Note: the PDK is modified. The flow below ran on IHP SG13G2 with a modified .lib file, in which the cells' delays, pin capacitances and power were randomly rescaled. The results are therefore not those of the original IHP SG13G2. The other PDK files (.lef, .gds, wire RC) are unchanged.

$ cat config.mk
export PLATFORM = ihp-sg13g2
export DESIGN_NAME = butterfly_xbar_in_pipe
export DESIGN_NICKNAME = d
export VERILOG_FILES = /design/src/rtl/butterfly_xbar_in_pipe.sv
export SDC_FILE = /design/constraint.sdc
export NUM_CORES = 1
export LEC_CHECK = 0
export ABC_AREA = 1
export BUFFER_PORTS_ARGS = -buffer_cell sg13g2_buf_2
export CAP_MARGIN = 5
export CORE_MARGIN = 30
export CORE_UTILIZATION = 45
export CTS_CLUSTER_DIAMETER = 40
export DETAILED_ROUTE_END_ITERATION = 6
export LIB_FILES = /design/modified/sg13g2_stdcell_typ_1p20V_25C.lib
export PLACE_DENSITY = 0.75
export SYNTH_ARGS = -nofsm -noshare
export SYNTH_HDL_FRONTEND = slang
export SYNTH_SLANG_ARGS = --single-unit
$ cat constraint.sdc
create_clock -name clk -period 3.74 [get_ports clk]
set_input_delay 0.748 -clock clk [delete_from_list [all_inputs] [get_ports clk]]
set_output_delay 0.748 -clock clk [all_outputs]
set_load 0.02 [all_outputs]
$ cat src/rtl/butterfly_xbar_in_pipe.sv
// Butterfly operand crossbar: routes two read-port word vectors into
// top/bottom operand pairs per stride, behind an output register plus skid.
module butterfly_xbar_in_pipe #(
    parameter int DATA_W   = 32,
    parameter int LANES    = 4,
    parameter int STRIDE_W = 10,
    parameter int TAG_W    = 8
) (
    input  logic                      clk,
    input  logic                      resetn,
    input  logic                      i_VALID,
    output logic                      o_READY,
    input  logic [STRIDE_W-1:0]       i_STRIDE,
    input  logic [LANES*DATA_W-1:0]   i_READ_OUTPUT1,
    input  logic [LANES*DATA_W-1:0]   i_READ_OUTPUT2,
    input  logic [TAG_W-1:0]          i_TAG,
    input  logic                      i_CNT_CLR,
    output logic                      o_VALID,
    input  logic                      i_READY,
    output logic [LANES*DATA_W-1:0]   o_BUTTERFLY_TOP,
    output logic [LANES*DATA_W-1:0]   o_BUTTERFLY_BOTTOM,
    output logic [TAG_W-1:0]          o_TAG,
    output logic                      o_STRIDE_ERR,
    output logic [15:0]               o_BEAT_CNT
);

    localparam int LG    = $clog2(LANES);
    localparam int BUS_W = LANES * DATA_W;
    localparam logic [STRIDE_W-1:0] LANES_S = STRIDE_W'(LANES);

    typedef struct packed {
        logic [BUS_W-1:0] top;
        logic [BUS_W-1:0] bot;
        logic [TAG_W-1:0] tag;
        logic             err;
    } beat_t;

    logic [DATA_W-1:0] words [2*LANES];
    logic [BUS_W-1:0]  cand_top [LG+1];
    logic [BUS_W-1:0]  cand_bot [LG+1];
    logic [LG:0]       hit;
    logic              legal;
    logic              big;
    logic [BUS_W-1:0]  route_top;
    logic [BUS_W-1:0]  route_bot;

    always_comb begin
        for (int k = 0; k < LANES; k++) begin
            words[k]       = i_READ_OUTPUT1[k*DATA_W +: DATA_W];
            words[LANES+k] = i_READ_OUTPUT2[k*DATA_W +: DATA_W];
        end
    end

    assign legal = (i_STRIDE != '0) &&
                   ((i_STRIDE & (i_STRIDE - 1'b1)) == '0);
    assign big   = (i_STRIDE >= LANES_S);

    // One fixed wiring pattern per effective stride 1, 2, 4 .. LANES.
    for (genvar k = 0; k <= LG; k++) begin : g_s
        localparam int S = 1 << k;
        if (k == LG) begin : g_big
            assign hit[k] = big;
        end else begin : g_small
            assign hit[k] = (i_STRIDE == STRIDE_W'(S));
        end
        for (genvar p = 0; p < LANES; p++) begin : g_p
            localparam int IT = 2 * S * (p / S) + (p % S);
            assign cand_top[k][p*DATA_W +: DATA_W] = words[IT];
            assign cand_bot[k][p*DATA_W +: DATA_W] = words[IT+S];
        end
    end

    always_comb begin
        route_top = '0;
        route_bot = '0;
        for (int k = 0; k <= LG; k++) begin
            if (legal && hit[k]) begin
                route_top = cand_top[k];
                route_bot = cand_bot[k];
            end
        end
    end

    beat_t in_beat;
    beat_t out_q, out_n;
    beat_t skid_q, skid_n;
    logic  out_valid_q, out_valid_n;
    logic  skid_valid_q, skid_valid_n;
    logic  ready_q;
    logic  accept;
    logic  fire;
    logic [15:0] cnt_q;

    assign in_beat = '{top: route_top, bot: route_bot,
                       tag: i_TAG, err: !legal};

    assign accept = i_VALID && ready_q;
    assign fire   = out_valid_q && i_READY;

    always_comb begin
        out_n        = out_q;
        skid_n       = skid_q;
        out_valid_n  = out_valid_q;
        skid_valid_n = skid_valid_q;
        if (skid_valid_q) begin
            if (fire) begin
                out_n        = skid_q;
                skid_valid_n = 1'b0;
            end
        end else if (accept) begin
            if (!out_valid_q || fire) begin
                out_n       = in_beat;
                out_valid_n = 1'b1;
            end else begin
                skid_n       = in_beat;
                skid_valid_n = 1'b1;
            end
        end else if (fire) begin
            out_valid_n = 1'b0;
        end
    end

    always_ff @(posedge clk or negedge resetn) begin
        if (!resetn) begin
            out_q        <= '0;
            skid_q       <= '0;
            out_valid_q  <= 1'b0;
            skid_valid_q <= 1'b0;
            ready_q      <= 1'b0;
        end else begin
            out_q        <= out_n;
            skid_q       <= skid_n;
            out_valid_q  <= out_valid_n;
            skid_valid_q <= skid_valid_n;
            ready_q      <= !skid_valid_n;
        end
    end

    // Clear wins over a coincident accept.
    always_ff @(posedge clk or negedge resetn) begin
        if (!resetn) begin
            cnt_q <= '0;
        end else if (i_CNT_CLR) begin
            cnt_q <= '0;
        end else if (accept && (cnt_q != 16'hFFFF)) begin
            cnt_q <= cnt_q + 16'd1;
        end
    end

    assign o_READY            = ready_q;
    assign o_VALID            = out_valid_q;
    assign o_BUTTERFLY_TOP    = out_q.top;
    assign o_BUTTERFLY_BOTTOM = out_q.bot;
    assign o_TAG              = out_q.tag;
    assign o_STRIDE_ERR       = out_q.err;
    assign o_BEAT_CNT         = cnt_q;

endmodule

$ cat ihp-sg13g2_excerpts/config.mk
# Excerpt of ihp-sg13g2/config.mk
# A value set with ?= is a default, which the design's own settings replace.
export DONT_USE_CELLS += \
sg13g2_lgcp_1 \
sg13g2_sighold \
sg13g2_slgcp_1 \
sg13g2_dfrbp_2
export MIN_ROUTING_LAYER    ?= Metal2
export MAX_ROUTING_LAYER    ?= Metal5
$ cat ihp-sg13g2_excerpts/tech.lef
# Excerpt of ihp-sg13g2/lef/sg13g2_tech.lef
LAYER Metal1
  TYPE ROUTING ;
  DIRECTION HORIZONTAL ;
  PITCH 0.42 ;
  WIDTH 0.16 ;
END Metal1
LAYER Metal2
  TYPE ROUTING ;
  DIRECTION VERTICAL ;
  PITCH 0.48 ;
  WIDTH 0.20 ;
END Metal2
LAYER Metal3
  TYPE ROUTING ;
  DIRECTION HORIZONTAL ;
  PITCH 0.42 ;
  WIDTH 0.20 ;
END Metal3
LAYER Metal4
  TYPE ROUTING ;
  DIRECTION VERTICAL ;
  PITCH 0.48 ;
  WIDTH 0.20 ;
END Metal4
LAYER Metal5
  TYPE ROUTING ;
  DIRECTION HORIZONTAL ;
  PITCH 0.42 ;
  WIDTH 0.20 ;
END Metal5
# Excerpt of ihp-sg13g2/lef/sg13g2_stdcell.lef
SITE CoreSite
  CLASS CORE ;
  SIZE 0.48 BY 3.78 ;
END CoreSite
$ cat ihp-sg13g2_excerpts/setRC.tcl
# Excerpt of ihp-sg13g2/setRC.tcl
# Resistance in kohm and capacitance in pF, per um of wire. Final timing uses extracted values instead.
set_layer_rc -layer Metal2 -resistance 2.53519E-03 -capacitance 1.69121E-04
set_layer_rc -layer Metal3 -resistance 1.54329E-03 -capacitance 1.82832E-04
set_layer_rc -layer Metal4 -resistance 6.31424E-04 -capacitance 1.66454E-04
set_layer_rc -layer Metal5 -resistance 6.84051E-04 -capacitance 8.57431E-05
set_wire_rc -signal -resistance 2.07259E-03 -capacitance 1.73072E-04
set_wire_rc -clock -resistance 2.48603E-03 -capacitance 1.44812E-04
$ cat ihp-sg13g2_excerpts/modified/cells.lib
/* Modified .lib (not the original IHP SG13G2 values) */
/* An excerpt, not the whole library; the values are the modified ones that the flow read. It holds,
   for a selection of cell families, the type with the most total area after synthesis (run 1). Some
   cells of the worst setup path after layout (run 1) are included. Delay tables are given for some
   arcs of that path, cut to the rows and columns near its slews and loads. Further tables are
   examples, with their first few index points only. Everything else is left out. */
/* /design/modified/sg13g2_stdcell_typ_1p20V_25C.lib (modified) */
library (sg13g2_stdcell_typ_1p20V_25C) {
  delay_model : table_lookup;
  capacitive_load_unit (1,pf);
  leakage_power_unit : "1pW";
  time_unit : "1ns";
  voltage_unit : "1V";
  nom_voltage : 1.2;
  power_lut_template (POWER_7x7ds1) {
    variable_1 : input_transition_time;
    variable_2 : total_output_net_capacitance;
  }
  lu_table_template (TIMING_DELAY_7x7ds1) {
    variable_1 : input_net_transition;
    variable_2 : total_output_net_capacitance;
  }
  power_lut_template (passive_POWER_7x1ds1) {
    variable_1 : input_transition_time;
  }
  cell (sg13g2_a21oi_1) {
    area : 9.072;
    cell_leakage_power : 109.898;
    pin (Y) {
      direction : "output";
      function : "!((A1*A2)+B1)";
      timing () {
        related_pin : "A1";
        timing_sense : negative_unate;
        timing_type : combinational;
        cell_rise (TIMING_DELAY_7x7ds1) {
          index_1 ("0.0186, 0.0966");
          index_2 ("0.001, 0.0234");
          values ( \
            "0.0347135, 0.13224", \
            "0.0537594, 0.15626" \
          );
        }
      }
    }
    pin (A1) {
      direction : "input";
      capacitance : 0.00328517;
    }
    pin (A2) {
      direction : "input";
      capacitance : 0.00332394;
    }
    pin (B1) {
      direction : "input";
      capacitance : 0.00313734;
    }
  }
  cell (sg13g2_buf_1) {
    area : 7.2576;
    cell_leakage_power : 75.0156;
    pin (X) {
      direction : "output";
      function : "A";
      timing () {
        related_pin : "A";
        timing_sense : positive_unate;
        timing_type : combinational;
        cell_rise (TIMING_DELAY_7x7ds1) {
          index_1 ("0.0966, 0.174, 0.3294");
          index_2 ("0.0234, 0.039, 0.0648");
          values ( \
            "0.182058, 0.235307, 0.322922", \
            "0.20835, 0.261498, 0.34926", \
            "0.247299, 0.300347, 0.387712" \
          );
        }
      }
    }
    pin (A) {
      direction : "input";
      capacitance : 0.00196915;
    }
  }
  cell (sg13g2_dfrbpq_1) {
    area : 48.9888;
    cell_leakage_power : 352.256;
    pin (Q) {
      direction : "output";
      function : "IQ";
      timing () {
        related_pin : "CLK";
        timing_sense : non_unate;
        timing_type : rising_edge;
        cell_fall (TIMING_DELAY_7x7ds1) {
          index_1 ("0.0186, 0.0966");
          index_2 ("0.0234, 0.039");
          values ( \
            "0.146383, 0.170612", \
            "0.172797, 0.197122" \
          );
        }
      }
    }
    pin (CLK) {
      direction : "input";
      capacitance : 0.00285277;
      internal_power () {
        rise_power (passive_POWER_7x1ds1) {
          index_1 ("0.0186, 0.0966");
          values ( \
            "0.0145818, 0.0140719" \
          );
        }
      }
    }
    pin (D) {
      direction : "input";
      capacitance : 0.00146221;
    }
    pin (RESET_B) {
      direction : "input";
      capacitance : 0.00523926;
    }
    ff (IQ,IQN) {
      clear : "RESET_B'";
      clocked_on : "CLK";
      next_state : "D";
    }
  }
  cell (sg13g2_inv_1) {
    area : 5.4432;
    cell_leakage_power : 49.1425;
    pin (Y) {
      direction : "output";
      function : "!(A)";
      timing () {
        related_pin : "A";
        timing_sense : negative_unate;
        timing_type : combinational;
        cell_rise (TIMING_DELAY_7x7ds1) {
          index_1 ("0.0186, 0.0966, 0.174");
          index_2 ("0.039, 0.0648, 0.108");
          values ( \
            "0.0909773, 0.141656, 0.226423", \
            "0.122363, 0.173205, 0.258048", \
            "0.149978, 0.203027, 0.288157" \
          );
        }
      }
      internal_power () {
        related_pin : "A";
        rise_power (POWER_7x7ds1) {
          index_1 ("0.0186, 0.0966, 0.174");
          index_2 ("0.001, 0.0234");
          values ( \
            "0.00179168, 0.00230399", \
            "0.00179115, 0.0020188", \
            "0.00200765, 0.00195308" \
          );
        }
      }
    }
    pin (A) {
      direction : "input";
      capacitance : 0.00338359;
    }
  }
  cell (sg13g2_mux2_1) {
    area : 18.144;
    cell_leakage_power : 248.802;
    pin (X) {
      direction : "output";
      function : "(!S*A0)+(S*A1)";
      timing () {
        related_pin : "A0";
        timing_sense : positive_unate;
        timing_type : combinational;
        cell_rise (TIMING_DELAY_7x7ds1) {
          index_1 ("0.0186, 0.0966, 0.174");
          index_2 ("0.001, 0.0234, 0.039");
          values ( \
            "0.0863164, 0.163473, 0.211971", \
            "0.125117, 0.202637, 0.251241", \
            "0.151521, 0.230016, 0.278776" \
          );
        }
      }
    }
    pin (A0) {
      direction : "input";
      capacitance : 0.00283616;
    }
    pin (A1) {
      direction : "input";
      capacitance : 0.0029423;
    }
    pin (S) {
      direction : "input";
      capacitance : 0.00515132;
    }
  }
  cell (sg13g2_nand2_1) {
    area : 7.2576;
    cell_leakage_power : 69.0588;
    pin (Y) {
      direction : "output";
      function : "!(A*B)";
      timing () {
        related_pin : "B";
        timing_sense : negative_unate;
        timing_type : combinational;
        cell_fall (TIMING_DELAY_7x7ds1) {
          index_1 ("0.174, 0.3294");
          index_2 ("0.001, 0.0234");
          values ( \
            "0.0547387, 0.145306", \
            "0.0683265, 0.183214" \
          );
        }
      }
      internal_power () {
        related_pin : "B";
        rise_power (POWER_7x7ds1) {
          index_1 ("0.0186, 0.0966, 0.174");
          index_2 ("0.001, 0.0234, 0.039");
          values ( \
            "0.00170715, 0.00183627, 0.00181467", \
            "0.00157364, 0.00171714, 0.00172169", \
            "0.00167546, 0.00166317, 0.00169565" \
          );
        }
      }
    }
    pin (A) {
      direction : "input";
      capacitance : 0.00279935;
    }
    pin (B) {
      direction : "input";
      capacitance : 0.00288878;
    }
  }
  cell (sg13g2_nor2b_1) {
    area : 9.072;
    cell_leakage_power : 67.7342;
    pin (Y) {
      direction : "output";
      function : "!(A+!B_N)";
      timing () {
        related_pin : "A";
        timing_sense : negative_unate;
        timing_type : combinational;
        cell_rise (TIMING_DELAY_7x7ds1) {
          index_1 ("0.0186, 0.0966");
          index_2 ("0.001, 0.0234");
          values ( \
            "0.0445057, 0.211791", \
            "0.0734002, 0.256234" \
          );
        }
      }
    }
    pin (A) {
      direction : "input";
      capacitance : 0.00242649;
    }
    pin (B_N) {
      direction : "input";
      capacitance : 0.00188072;
    }
  }
  cell (sg13g2_o21ai_1) {
    area : 9.072;
    cell_leakage_power : 102.578;
    pin (Y) {
      direction : "output";
      function : "!((A1+A2)*B1)";
      timing () {
        related_pin : "A1";
        timing_sense : negative_unate;
        timing_type : combinational;
        cell_rise (TIMING_DELAY_7x7ds1) {
          index_1 ("0.0186, 0.0966, 0.174");
          index_2 ("0.001, 0.0234");
          values ( \
            "0.0768677, 0.257171", \
            "0.109651, 0.294437", \
            "0.130967, 0.32633" \
          );
        }
      }
    }
    pin (A1) {
      direction : "input";
      capacitance : 0.0032704;
    }
    pin (A2) {
      direction : "input";
      capacitance : 0.00324038;
    }
    pin (B1) {
      direction : "input";
      capacitance : 0.00311334;
    }
  }
  cell (sg13g2_or2_1) {
    area : 9.072;
    cell_leakage_power : 78.1286;
    pin (X) {
      direction : "output";
      function : "(A+B)";
      timing () {
        related_pin : "A";
        timing_sense : positive_unate;
        timing_type : combinational;
        cell_rise (TIMING_DELAY_7x7ds1) {
          index_1 ("0.0186, 0.0966, 0.174");
          index_2 ("0.001, 0.0234, 0.039");
          values ( \
            "0.0394567, 0.0856387, 0.116042", \
            "0.0654713, 0.11202, 0.14246", \
            "0.0822479, 0.129405, 0.159816" \
          );
        }
      }
    }
    pin (A) {
      direction : "input";
      capacitance : 0.00244406;
    }
    pin (B) {
      direction : "input";
      capacitance : 0.00227415;
    }
  }
}
(results with the modified .lib)
# == Word-level counts from Yosys, hierarchy flattened ==
# Index checks and enable logic that the tools add are counted.
# totals
input_bits,279
ff_bits,549
wordCells,62
output_inout_bits,283
# op_classes
n_mux,19
addsub,2
eq_ne,5
reduce_logical,20
n_lt_le_gt_ge,1
n_bitwise,3
# ops
cell,count
$mux 265,4
$mux 128,6
$mux 16,2
$add 16x1->16 const B,1
$ne 16x16->1 const B,1
$and 10x10->10,1
$eq 10x1->1 const B,1
$eq 10x2->1 const B,1
$ge 10x3->1 const B,1
$logic_not 10->1,1
$reduce_bool 10->1,1
$sub 10x1->10 const B,1
$reduce_and 3->1,3
$reduce_bool 2->1,4
$logic_and 1x1->1,7
$mux 1,7
$ne 2x1->1 const B,2
$logic_not 1->1,3
$not 1->1,2
$logic_or 1x1->1,1

# == Longest topological paths before layout ==
# Gate-level depths: netlist (run 1).
# logic_depth
word_depth,11
depth_mapped,19
mapped_depth_nobuf,17

# == Worst setup path before layout (run 1) ==
# OpenSTA, ideal clock, no wires.
# synth_path
path_type,input-to-reg
startpoint,in i_STRIDE[0]
endpoint,reg out_q (netlist bit o_BUTTERFLY_TOP[62])
arrival_ns,1.811
cell_stages,18
setup_slack_ns,1.847
setup_time_ns,0.083
path_buffers,3
t_required_ns,3.657
path_cell_list,buf_2 > inv_1 > nand2_1 > inv_1 > nand2_1 > o21ai_1 > inv_1 > nor2_1 > nand2_1 > nor2_1 > nand2_1 > nand2_1 > buf_4 > buf_8 > nand2_1 > nand2_1 > nand2_1 > a21oi_1
# synth_via
elab_chain_len,11
word_cells_on_any_way,17
cone_classes,add/sub (1); order compare (1); eq/ne (2); mux (6); bitwise (1); reduce/logical (6)
# synth_lines
item,line_no,rtl
from (decl),13,"input logic [STRIDE_W-1:0] i_STRIDE,"
$sub 10x1->10,55,((i_STRIDE & (i_STRIDE - 1'b1)) == '0);
$and 10x10->10,55,
$logic_not 10->1,55,
$logic_and 1x1->1,54,assign legal = (i_STRIDE != '0) &&
$logic_and 1x1->1,77,if (legal && hit[k]) begin
$mux 128 (2 in a row),77,
$mux 128 (*),77,
$mux 265 (*),111,if (!out_valid_q || fire) begin
$mux 265 (*),110,end else if (accept) begin
$mux 265 (*),105,if (skid_valid_q) begin
to (signal assigned),131,out_q <= out_n;
to (decl),85,"beat_t out_q, out_n;"
# Every way passes the cells marked *; elsewhere a longest branch is shown, timed or not. The select of a mux whose other input is x is not followed.
# A chain may end at the register's enable or synchronous reset.

# == Final worst setup path (run 1) ==
# layout_path
startpoint,reg skid_valid_q
endpoint,reg out_q (netlist bit o_BUTTERFLY_TOP[40])
# layout_via
elab_chain_len,2
word_cells_on_any_way,5
cone_classes,eq/ne (1); mux (1); reduce/logical (3)
# layout_lines
item,line_no,rtl
from (decl),88,"logic skid_valid_q, skid_valid_n;"
from (signal assigned),134,skid_valid_q <= skid_valid_n;
$ne 2x1->1 (no line) / $reduce_bool 2->1 (equally long branches),-,
$reduce_and 3->1 (no line),-,
# Parallel ways exist; a longest one is shown, timed or not.

# == Cells and area after synthesis (run 1), for the excerpt's cell types ==
# synth_cell_usage
cell,count,total_area_um2
dfrbpq_1,549,26894.9
nand2_1,1041,7555.2
inv_1,608,3309.5
o21ai_1,335,3039.1
a21oi_1,227,2059.3
buf_1,218,1582.2
nor2b_1,44,399.2
mux2_1,8,145.2
or2_1,1,9.1
types not in the excerpt (12),782,7955.6
total,3813,52949.1

# == Worst setup path after layout (run 1), arc by arc ==
# With extracted wires. A load is pins plus wire; the timer also models wire resistance, so a delay can differ from the table's value at that load.
# layout_path_start
path_type,reg-to-reg
launch_clock_arrival_ns,0.4776
# layout_arcs
cell,pins,edges,wire_delay_in_ns,input_transition_ns,load_cap_pF,cell_delay_ns
dfrbpq_1,CLK -> Q,rise -> fall,0.0000,0.0248,0.0386,0.1717
inv_1,A -> Y,fall -> rise,0.0005,0.0864,0.0404,0.1205
buf_1,A -> X,rise -> rise,0.0007,0.1207,0.0483,0.2737
buf_1,A -> X,rise -> rise,0.0030,0.2461,0.0350,0.2652
buf_1,A -> X,rise -> rise,0.0005,0.1817,0.0494,0.2978
buf_1,A -> X,rise -> rise,0.0017,0.2516,0.0250,0.2331
buf_1,A -> X,rise -> rise,0.0005,0.1335,0.0339,0.2302
buf_1,A -> X,rise -> rise,0.0002,0.1759,0.0352,0.2488
buf_1,A -> X,rise -> rise,0.0007,0.1825,0.0305,0.2343
buf_1,A -> X,rise -> rise,0.0001,0.1594,0.0377,0.2519
nand2_1,B -> Y,rise -> fall,0.0003,0.1944,0.0104,0.0956
a21oi_1,A1 -> Y,fall -> rise,0.0002,0.0653,0.0024,0.0523
# layout_path_end
arrival_ns,2.9609
t_required_ns,4.1288
setup_slack_ns,1.1678

(results with the modified .lib)
==> results of run 1 <==
[cell usage after synthesis (all sizes together), types with 8 or more instances]
cell type,n,area share [%]
nand2,1063,15
inv,613,6.3
dfrbpq,549,51
o21ai,335,5.7
nand3,273,4.7
buf,269,4.4
a21oi,227,3.9
nand2b,196,3.4
a21o,128,3.1
a22oi,63,1.3
nor2b,44,0.75
nor2,37,0.51
mux2,8,0.27
[metrics by stage]
stage          power (mW)  hold WS [ns]  setup slack (ns)  cells
3_3_place_gp        21.29        0.1902            0.9875   4573
3_5_place_dp        21.39        0.1922            0.9382   4573
5_1_grt             33.30        0.2065            0.9136   4823
6_report            32.19        0.1981             1.168   4823
4_1_cts             32.23        0.1981             1.141   4823
2_1_floorplan       18.31        0.1875             1.847   3813
[power groups by stage]
stage               clock network [mW]  registers [mW]  logic (mW)
floorplan                            0            15.0        3.36
global placement                     0            14.3        6.96
detailed placement                   0            14.4        7.03
CTS                               10.8            14.3        7.12
global route                      11.1            14.4        7.79
finish                            10.8            14.3        7.11
[worst max-delay path: cells and delay by family, from the launching register on]
kind	cells	cell delay [ns]
buffers and inverters	9	2.15
and+or+nand+nor	1	0.10
AOI/OAI and AO/OA	1	0.05
DFF	1	0.17
[sequential cells by signal, summed over array words and instances, names as in the netlist]
register and cells:
skid_q 265, o_BUTTERFLY_BOTTOM 128, o_BUTTERFLY_TOP 128, o_BEAT_CNT 16, o_TAG 8, o_READY 1
o_STRIDE_ERR 1, o_VALID 1, skid_valid_q 1
[layer usage]
| layer | vias to the layer above | track usage (%) | share of wire [%] |
|---|---|---|---|
| Metal1 | 14320 | - | - |
| Metal2 | 13000 | 26.88 | 48 |
| Metal3 | 888 | 20.47 | 48 |
| Metal4 | 38 | 0.5117 | 4.0 |
| Metal5 | - | 0 | 0.19 |
[cell type report]
type                            instances  area [um2]  area share (%)
Multi-Input combinational cell       2382       20360           29.82
Sequential cell                       549       26890           39.40
Timing Repair Buffer                 1029        8504           12.46
Clock buffer                          213        8843           12.96
Clock inverter                         37       315.7          0.4625
Inverter                              613        3346           4.901
[path summary, 6_finish.rpt]
path,depth (start not counted),start,endpoint,slack (ns)
hold / removal,2,o_BUTTERFLY_TOP[101],o_BUTTERFLY_TOP[101],0.20
hold reg to reg,2,o_BUTTERFLY_TOP[101],o_BUTTERFLY_TOP[101],0.20
max in group asynchronous,6,resetn,o_BUTTERFLY_TOP[20],1.83
setup / recovery,11,skid_valid_q,o_BUTTERFLY_TOP[40],1.17
setup reg to reg,11,skid_valid_q,o_BUTTERFLY_TOP[40],1.17
min in group asynchronous,1,resetn,o_BUTTERFLY_BOTTOM[23],0.55
[logic make-up after synthesis]
group | count (synthesis) | share of synthesized area [%]
buffers and inverters | 882 | 10.76
AOI/OAI and AO/OA | 753 | 13.99
DFF | 549 | 50.79
and+or+nand+nor | 1621 | 24.18
muxes | 8 | 0.2741
==> metrics.txt, run 1 <==
Most Frequent Cell on Critical Path buf_1; die height 403.0 um; Sw Ratio 23.75%; sequential share of the synthesized area 50.79%; crit path capture type register; Final min period roughly 2.6 ns; CP max FO 8; pwr dens 471.6 mW/mm2; class of the worst hold path register to register; CP Cell Sequence inv_1 > buf_1 > buf_1 > buf_1 > buf_1 > buf_1 > buf_1 > buf_1 > buf_1 > nand2_1 > a21oi_1; Max Freq slightly below 0.4 GHz; Pint approximately 25 mW; # DRC 0; yosys warns 1; Yosys cell types 21; Critical Path AT 2.96 ns; ys flop type dfrbpq_1; Max stage delay on crit path 0.30 ns; Hold Violations, Final 0; Switching Power 7.645 mW; power share of the combinational group between 20 and 25%; 1st-pass router iterations 7; DR vias/cell 5.858; sequential share of power 44.4%; Synth Register Bits 549; drt initial violations about 1.9k; Worst Skew 0.01114 ns; Metal4 WL post-DR 6136 um; Avg Inst Size Synth around 14 um2; worst path required time 4.13 ns; Mapped Area 0.05295 mm2; largest net degree at the start of global routing 17; final setup violation count 0; total gr overflow 0; post-CTS resize count 0; initial antenna violation count 0; Metal3 wire len 73060 um; crit path kind register to register; failing checks max-fanout violations; worst skew pair latency 0.48 ns; status finished with violations; post-layout util 58.55%; die area 0.1624 mm2; Core Rows 90; clock share of power 33.5%; CTS max path bufs 4; nets 5022; post-DR wirelength/cell 31.64 um; slowest CP cell buf_1; leak pwr around 3100 nW; Tcrit/Tclk final 68.77%; hold_buf cts 0; Final Max Tran Viols 0; DR vias 28.25k; first-pass GRT wire length 216900 um; vias in the first global route around 28k; ANT nets after route 0; most common cell after layout, fill and taps aside nand2_1; TritonCTS clock tree built; PortBufs about 560; final RePlAce weighted congestion between 0.6 and 0.7; dpl cell area 0.05910 mm2; CTS clk-pin slew, worst paths 0.03 ns; Sink Count about 550; total of max-cap violations 0; buffer count from post-CTS setup fixing 0; Root Buffer buf_16; share of layout cells above drive strength 1 17.58%; antenna diode count 0; Tapcells 0; clock buffer count from CTS approximately 170; Die W 403.0 um; Initial Utilization ~45%; Area growth syn-to-layout 28.91%; commonest cells after routing, fill and taps aside nand2_1 (1041), inv_1 (608), buf_2 (571), dfrbpq_1 (549), buf_1 (458); Mapped Cells 3813; Total GRT Usage 11.81%; fillers 6107; Worst Tran Pin Value 0.4522 ns; max-fanout violation count 1; Syn Nets about 4.1k; design area 0.06826 mm2; DRT Wirelength about 150000 um; floorplan core area 0.1166 mm2; Worst setup SP type register; Slew Limit Headroom 81.97%; wire length on Metal2 73130 um; htree depth 5; setup_tns 0 ns; Post-DP HPWL 122400 um; number of top-level pins 562; VDD IR-drop max 9.096 mV; RSZ-0062 raised after global routing no
No activity file was read; power rests on OpenSTA's default activity.
==> inputs of run 2 (changes only) <==
==> constraint.sdc (replaced) <==
create_clock -name clk -period 2.5 [get_ports clk]
set_input_delay 0.5 -clock clk [delete_from_list [all_inputs] [get_ports clk]]
set_output_delay 0.5 -clock clk [all_outputs]
set_load 0.02 [all_outputs]
(results with the modified .lib)
==> metrics.txt, run 2 (synthesized netlist as in run 1, its figures left out) <==
largest net degree at the start of global routing 17; final setup violation count 0; Core Rows 90; first-pass GRT wire length 219200 um; vias in the first global route 28.19k; hold_ws 0.1680 ns; VDD IR-drop max ~15 mV; total power ~49 mW; Tapcells 0; max-fanout violation count 1; GR peak layer Metal2; GR Util Metal4 0.3948%; Critical Path AT 2.48 ns; max reg flops 265; final RePlAce weighted congestion ~0.63; worst reg-to-reg path cell count 10; r2r setup slk approximately 0.42 ns; floorplan core area 0.1166 mm2; worst skew pair latency 0.49 ns; TritonCTS clock tree built; status finished with violations; share of layout cells above drive strength 1 a little under a fifth; pre-CTS WS 0.07236 ns; worst r2r src skid_valid_q; crit path capture type register; worst path required time slightly below 3 ns; Hold Crit Start i_READ_OUTPUT1[23]; buffer count from post-CTS setup fixing 0; Slew Limit Headroom 85.51%; 1st-pass router iterations 5; PortBufs 561; crit path kind register to register; ANT nets after route 0; clock share of power 34.0%; WHS Path Cells 3; Worst Hold End o_BUTTERFLY_TOP[23]; CTS clk-pin slew, worst paths about 0.03 ns; Worst setup SP type register; setup_tns 0 ns; r2r endpoint o_BUTTERFLY_TOP[15]; Sink Count 549; Metal3 wire len 74210 um; fillers 6147; nets between 5k and 6k; Final Max Tran Viols 0; class of the worst hold path input port to register; sequential share of power roughly 44%; die height 403.0 um; clock buffer count from CTS 166; antenna diode count 0; DR vias ~28k; power share of the combinational group 22.0%; most common cell after layout, fill and taps aside nand2_1; Switching Power 11.49 mW; Die W 403.0 um; Post-DP HPWL 122700 um; number of top-level pins 562; Tcrit/Tclk final roughly 83%; pwr dens ~710 mW/mm2; Root Buffer buf_16; Worst Tran Pin Value 0.3633 ns; failing checks max-fanout violations; Metal4 WL post-DR just over 7000 um; post-DR wirelength/cell 31.73 um; die area between 0.15 and 0.2 mm2; Total GRT Usage 11.93%; initial antenna violation count 1; total gr overflow 0; Max Freq 0.4813 GHz; CP max FO 8; total of max-cap violations 0; Metal3 GRT Util about 21%; DR vias/cell approximately 5.9; Initial Utilization between 40% and 50%; CTS max path bufs 4; Sw Ratio 23.67%; RSZ-0062 raised after global routing no; leak pwr 3055 nW; drt initial violations 1869; setup ws final 0.4223 ns; Top reg by flops skid_q; post-layout util 58.94%; Area growth syn-to-layout 29.78%; Final min period 2.078 ns; Worst Skew ~0.019 ns; htree depth 5; DRT Wirelength 153900 um; Hold Violations, Final 0; Pint 37.06 mW; commonest cells after routing, fill and taps aside nand2_1 (1041), inv_1 (608), buf_2 (604), dfrbpq_1 (549), buf_1 (448); Metal2 Track Usage GR 27.03%; # DRC 0; wire length on Metal2 71780 um
==> run 2: cell types whose count changed in the layout (fill, tap and decap cells not counted) <==
| cell | change |
|---|---|
| buf_2 | +33 |
| buf_4 | +18 |
| buf_1 | -10 |
| inv_2 | -9 |
| buf_8 | -6 |
| buf_16 | +4 |
| inv_4 | -2 |
| dlygate4sd3_1 | +1 |
==> run 2: stage by stage <==
stage | instance area, um2 | std cells
final | 68720 | 4852
after global routing | 68720 | 4852
after CTS | 68700 | 4851
after detailed placement | 59330 | 4596
after global placement | 59330 | 4596
after floorplan | 52950 | 3813
==> run 2: cell type report <==
class                      count  area (um2)  area share, %
sequential                   549       26890          39.14
multi-input combinational   2382       20360          29.62
clock buffer                 229        9145          13.31
timing repair buffer        1053        8747          12.73
inverter                     613        3346          4.869
clock inverter                26       228.6         0.3327
==> run 2: worst max-delay path, stage by stage (launching register included) <==
cell,delay [ns]
dfrbpq_1,0.21
inv_1,0.10
buf_1,0.32
buf_1,0.28
buf_1,0.28
buf_1,0.22
buf_1,0.20
buf_1,0.21
o21ai_1,0.11
inv_1,0.03
a22oi_1,0.04
==> run 2: how the worst max path moves through the flow <==
stage | start | endpoint | slack (ns) | depth (start not counted)
2_1_floorplan | i_STRIDE[0] | o_BUTTERFLY_TOP[62] | 0.85 | 18
3_3_place_gp | i_VALID | skid_q[164] | 0.12 | 10
3_5_place_dp | i_VALID | skid_q[164] | 0.07 | 10
4_1_cts | skid_valid_q | o_BUTTERFLY_TOP[15] | 0.39 | 10
5_1_grt | skid_valid_q | skid_q[175] | 0.22 | 9
6_report | skid_valid_q | o_BUTTERFLY_TOP[15] | 0.42 | 10
==> run 2: power groups by stage <==
stage,registers [mW],logic [mW],clock network [mW]
2_1_floorplan,22.4,5.02,0
3_3_place_gp,21.4,10.5,0
3_5_place_dp,21.5,10.6,0
4_1_cts,21.4,10.7,16.5
5_1_grt,21.6,11.7,16.9
6_report,21.4,10.7,16.5
==> run 2: repair_timing <==
| action | 4_1_cts | 5_1_grt |
|---|---|---|
| gates resized for setup | 0 | 0 |
| hold endpoints to repair | 0 | 1 |
| hold buffers | 0 | 1 |
| setup endpoints to repair | 0 | 0 |
==> run 2: per-layer routing <==
layer   up-vias  part of all wire, %
Metal1    14360                    -
Metal5        -                 0.44
Metal2    13120                   47
Metal4       29                  4.7
Metal3      971                   48
==> inputs of run 3 (changes only) <==
--- a/config.mk
+++ b/config.mk
@@ -13,7 +13,7 @@
 export CTS_CLUSTER_DIAMETER = 40
 export DETAILED_ROUTE_END_ITERATION = 6
 export LIB_FILES = /design/modified/sg13g2_stdcell_typ_1p20V_25C.lib
-export PLACE_DENSITY = 0.75
+export PLACE_DENSITY = 0.78
 export SYNTH_ARGS = -nofsm -noshare
 export SYNTH_HDL_FRONTEND = slang
 export SYNTH_SLANG_ARGS = --single-unit
==> constraint.sdc (replaced) <==
create_clock -name clk -period 1.8 [get_ports clk]
set_input_delay 0.36 -clock clk [delete_from_list [all_inputs] [get_ports clk]]
set_output_delay 0.36 -clock clk [all_outputs]
set_load 0.02 [all_outputs]
(results with the modified .lib)
==> metrics.txt, run 3 (synthesized netlist as in run 1, its figures left out) <==
Top reg by flops skid_q; pre-CTS WS -0.4006 ns; total gr overflow 0; Max Freq 0.6198 GHz; floorplan core area 0.1166 mm2; VDD IR-drop max roughly 53 mV; Most Frequent Cell on Critical Path buf_1; final setup violation count 0; PortBufs between 500 and 600; RSZ-0062 raised after global routing no; leak pwr 3094 nW; Worst Skew 0.01006 ns; setup_tns 0 ns; worst path required time 2.13 ns; clock buffer count from CTS 126; status finished with violations; Worst setup SP type register; crit path kind register to register; Critical Path AT about 1.9 ns; share of layout cells above drive strength 1 19.47%; ANT nets after route 0; Total GRT Usage 12.20%; failing checks max-fanout violations; Final Max Tran Viols 0; nets 5100; post-DR wirelength/cell around 32 um; Root Buffer buf_16; number of top-level pins 562; CTS max path bufs 3; post-layout util 58.02%; Post-DP HPWL 126300 um; drt initial violations 2165; CP Cell Sequence inv_1 > buf_1 > buf_2 > buf_1 > buf_1 > o21ai_1 > inv_1 > a22oi_1; Area growth syn-to-layout 27.75%; fillers 6188; htree depth 4; crit path capture type register; wire length on Metal2 74780 um; initial antenna violation count 2; total of max-cap violations 0; Tcrit/Tclk final 89.64%; largest net degree at the start of global routing 17; Initial Utilization 45.42%; final RePlAce weighted congestion between 0.6 and 0.7; Sw Ratio 24.61%; Max stage delay on crit path 0.30 ns; max reg flops approximately 270; Tapcells 0; first-pass GRT wire length ~220000 um; # DRC 0; Sink Count 549; TritonCTS clock tree built; sequential share of power between 40% and 50%; CP max FO 8; Metal3 wire len 74100 um; Final min period 1.613 ns; worst skew pair latency 0.42 ns; Metal4 WL post-DR around 8100 um; max-fanout violation count 1; power share of the combinational group 23.9%; DRT Wirelength 157500 um; DR vias 29.21k; Die W 403.0 um; CTS clk-pin slew, worst paths 0.03 ns; Hold Violations, Final 0; class of the worst hold path input port to register; commonest cells after routing, fill and taps aside nand2_1 (1041), buf_2 (714), inv_1 (607), dfrbpq_1 (549), buf_1 (434); die area 0.1624 mm2; clock share of power 29.1%; most common cell after layout, fill and taps aside nand2_1; antenna diode count 0; Worst Tran Pin Value 0.4203 ns; Switching Power 15.58 mW; DR vias/cell 5.954; Slew Limit Headroom 83.24%; Pint 47.73 mW; pwr dens about 940 mW/mm2; die height around 400 um; slowest CP cell buf_1; Core Rows 90; 1st-pass router iterations 5; vias in the first global route 28.70k; setup ws final 0.1866 ns
## run 3: cell count changes in the layout (fill, tap and decap cells not counted)
cell | previous run | this run
buf_1 | 448 | 434
buf_16 | 184 | 141
buf_2 | 604 | 714
buf_4 | 29 | 20
buf_8 | 16 | 18
inv_1 | 608 | 607
inv_2 | 20 | 28
inv_4 | 11 | 12
## run 3: worst paths after layout
path,start,endpoint,slack (ns),cells after the start
max,skid_valid_q,o_BUTTERFLY_BOTTOM[104],0.19,8
min,i_READ_OUTPUT1[24],o_BUTTERFLY_TOP[24],0.1,3
max reg2reg,skid_valid_q,o_BUTTERFLY_BOTTOM[104],0.19,8
min reg2reg,o_BUTTERFLY_TOP[111],o_BUTTERFLY_TOP[111],0.20,2
max in group asynchronous,resetn,skid_q[174],0.61,4
min in group asynchronous,resetn,o_BUTTERFLY_TOP[81],0.54,2
## run 3: worst max-delay path: cells and delay by family, from the launching register on
| kind | cells | cell delay, ns |
|---|---|---|
| flip-flops | 1 | 0.14 |
| AO/OA/AOI/OAI | 2 | 0.18 |
| buffers and inverters | 6 | 1.20 |
## run 3: power by group through the flow
stage / clock network (mW) / logic, mW / registers [mW]
2_1_floorplan: 0 / 6.97 / 31.1
3_3_place_gp: 0 / 14.7 / 29.8
3_5_place_dp: 0 / 15.0 / 29.9
4_1_cts: 18.4 / 15.1 / 29.7
5_1_grt: 18.9 / 16.6 / 30.0
6_report: 18.4 / 15.1 / 29.7
## run 3: layout make-up
class | instances | area (um2) | area share [%]
flip-flops and latches | 549 | 26890 | 39.76
clock buffers | 179 | 7111 | 10.51
clock inverters | 34 | 290.3 | 0.4292
multi-input cells | 2382 | 20360 | 30.09
inverters | 613 | 3348 | 4.949
repair buffers | 1149 | 9644 | 14.26
## run 3: metal layers
metal   up-vias  GRT usage (%)  share of wire, %
Metal1    14450              -                 -
Metal2    13580          28.39                47
Metal3     1143          20.62                47
Metal4       36         0.4883               5.2
Metal5        -        0.05887              0.31
## run 3: repair_timing
item	CTS	global route
hold buffers	1	0
gates resized for setup	0	1
setup endpoints to repair	0	3
setup buffers	0	0
hold endpoints to repair	1	0
## run 3: per-stage QoR
stage / cell area (um2) / total power, mW / hold slack (ns) / std cells
4_1_cts: 67640 / 63.26 / 0.02871 / 4906
3_5_place_dp: 60230 / 44.82 / 0.1942 / 4692
6_report: 67640 / 63.32 / 0.09800 / 4906
2_1_floorplan: 52950 / 38.05 / 0.1875 / 3813
5_1_grt: 67640 / 65.49 / 0.02431 / 4906
3_3_place_gp: 60230 / 44.56 / 0.1923 / 4692
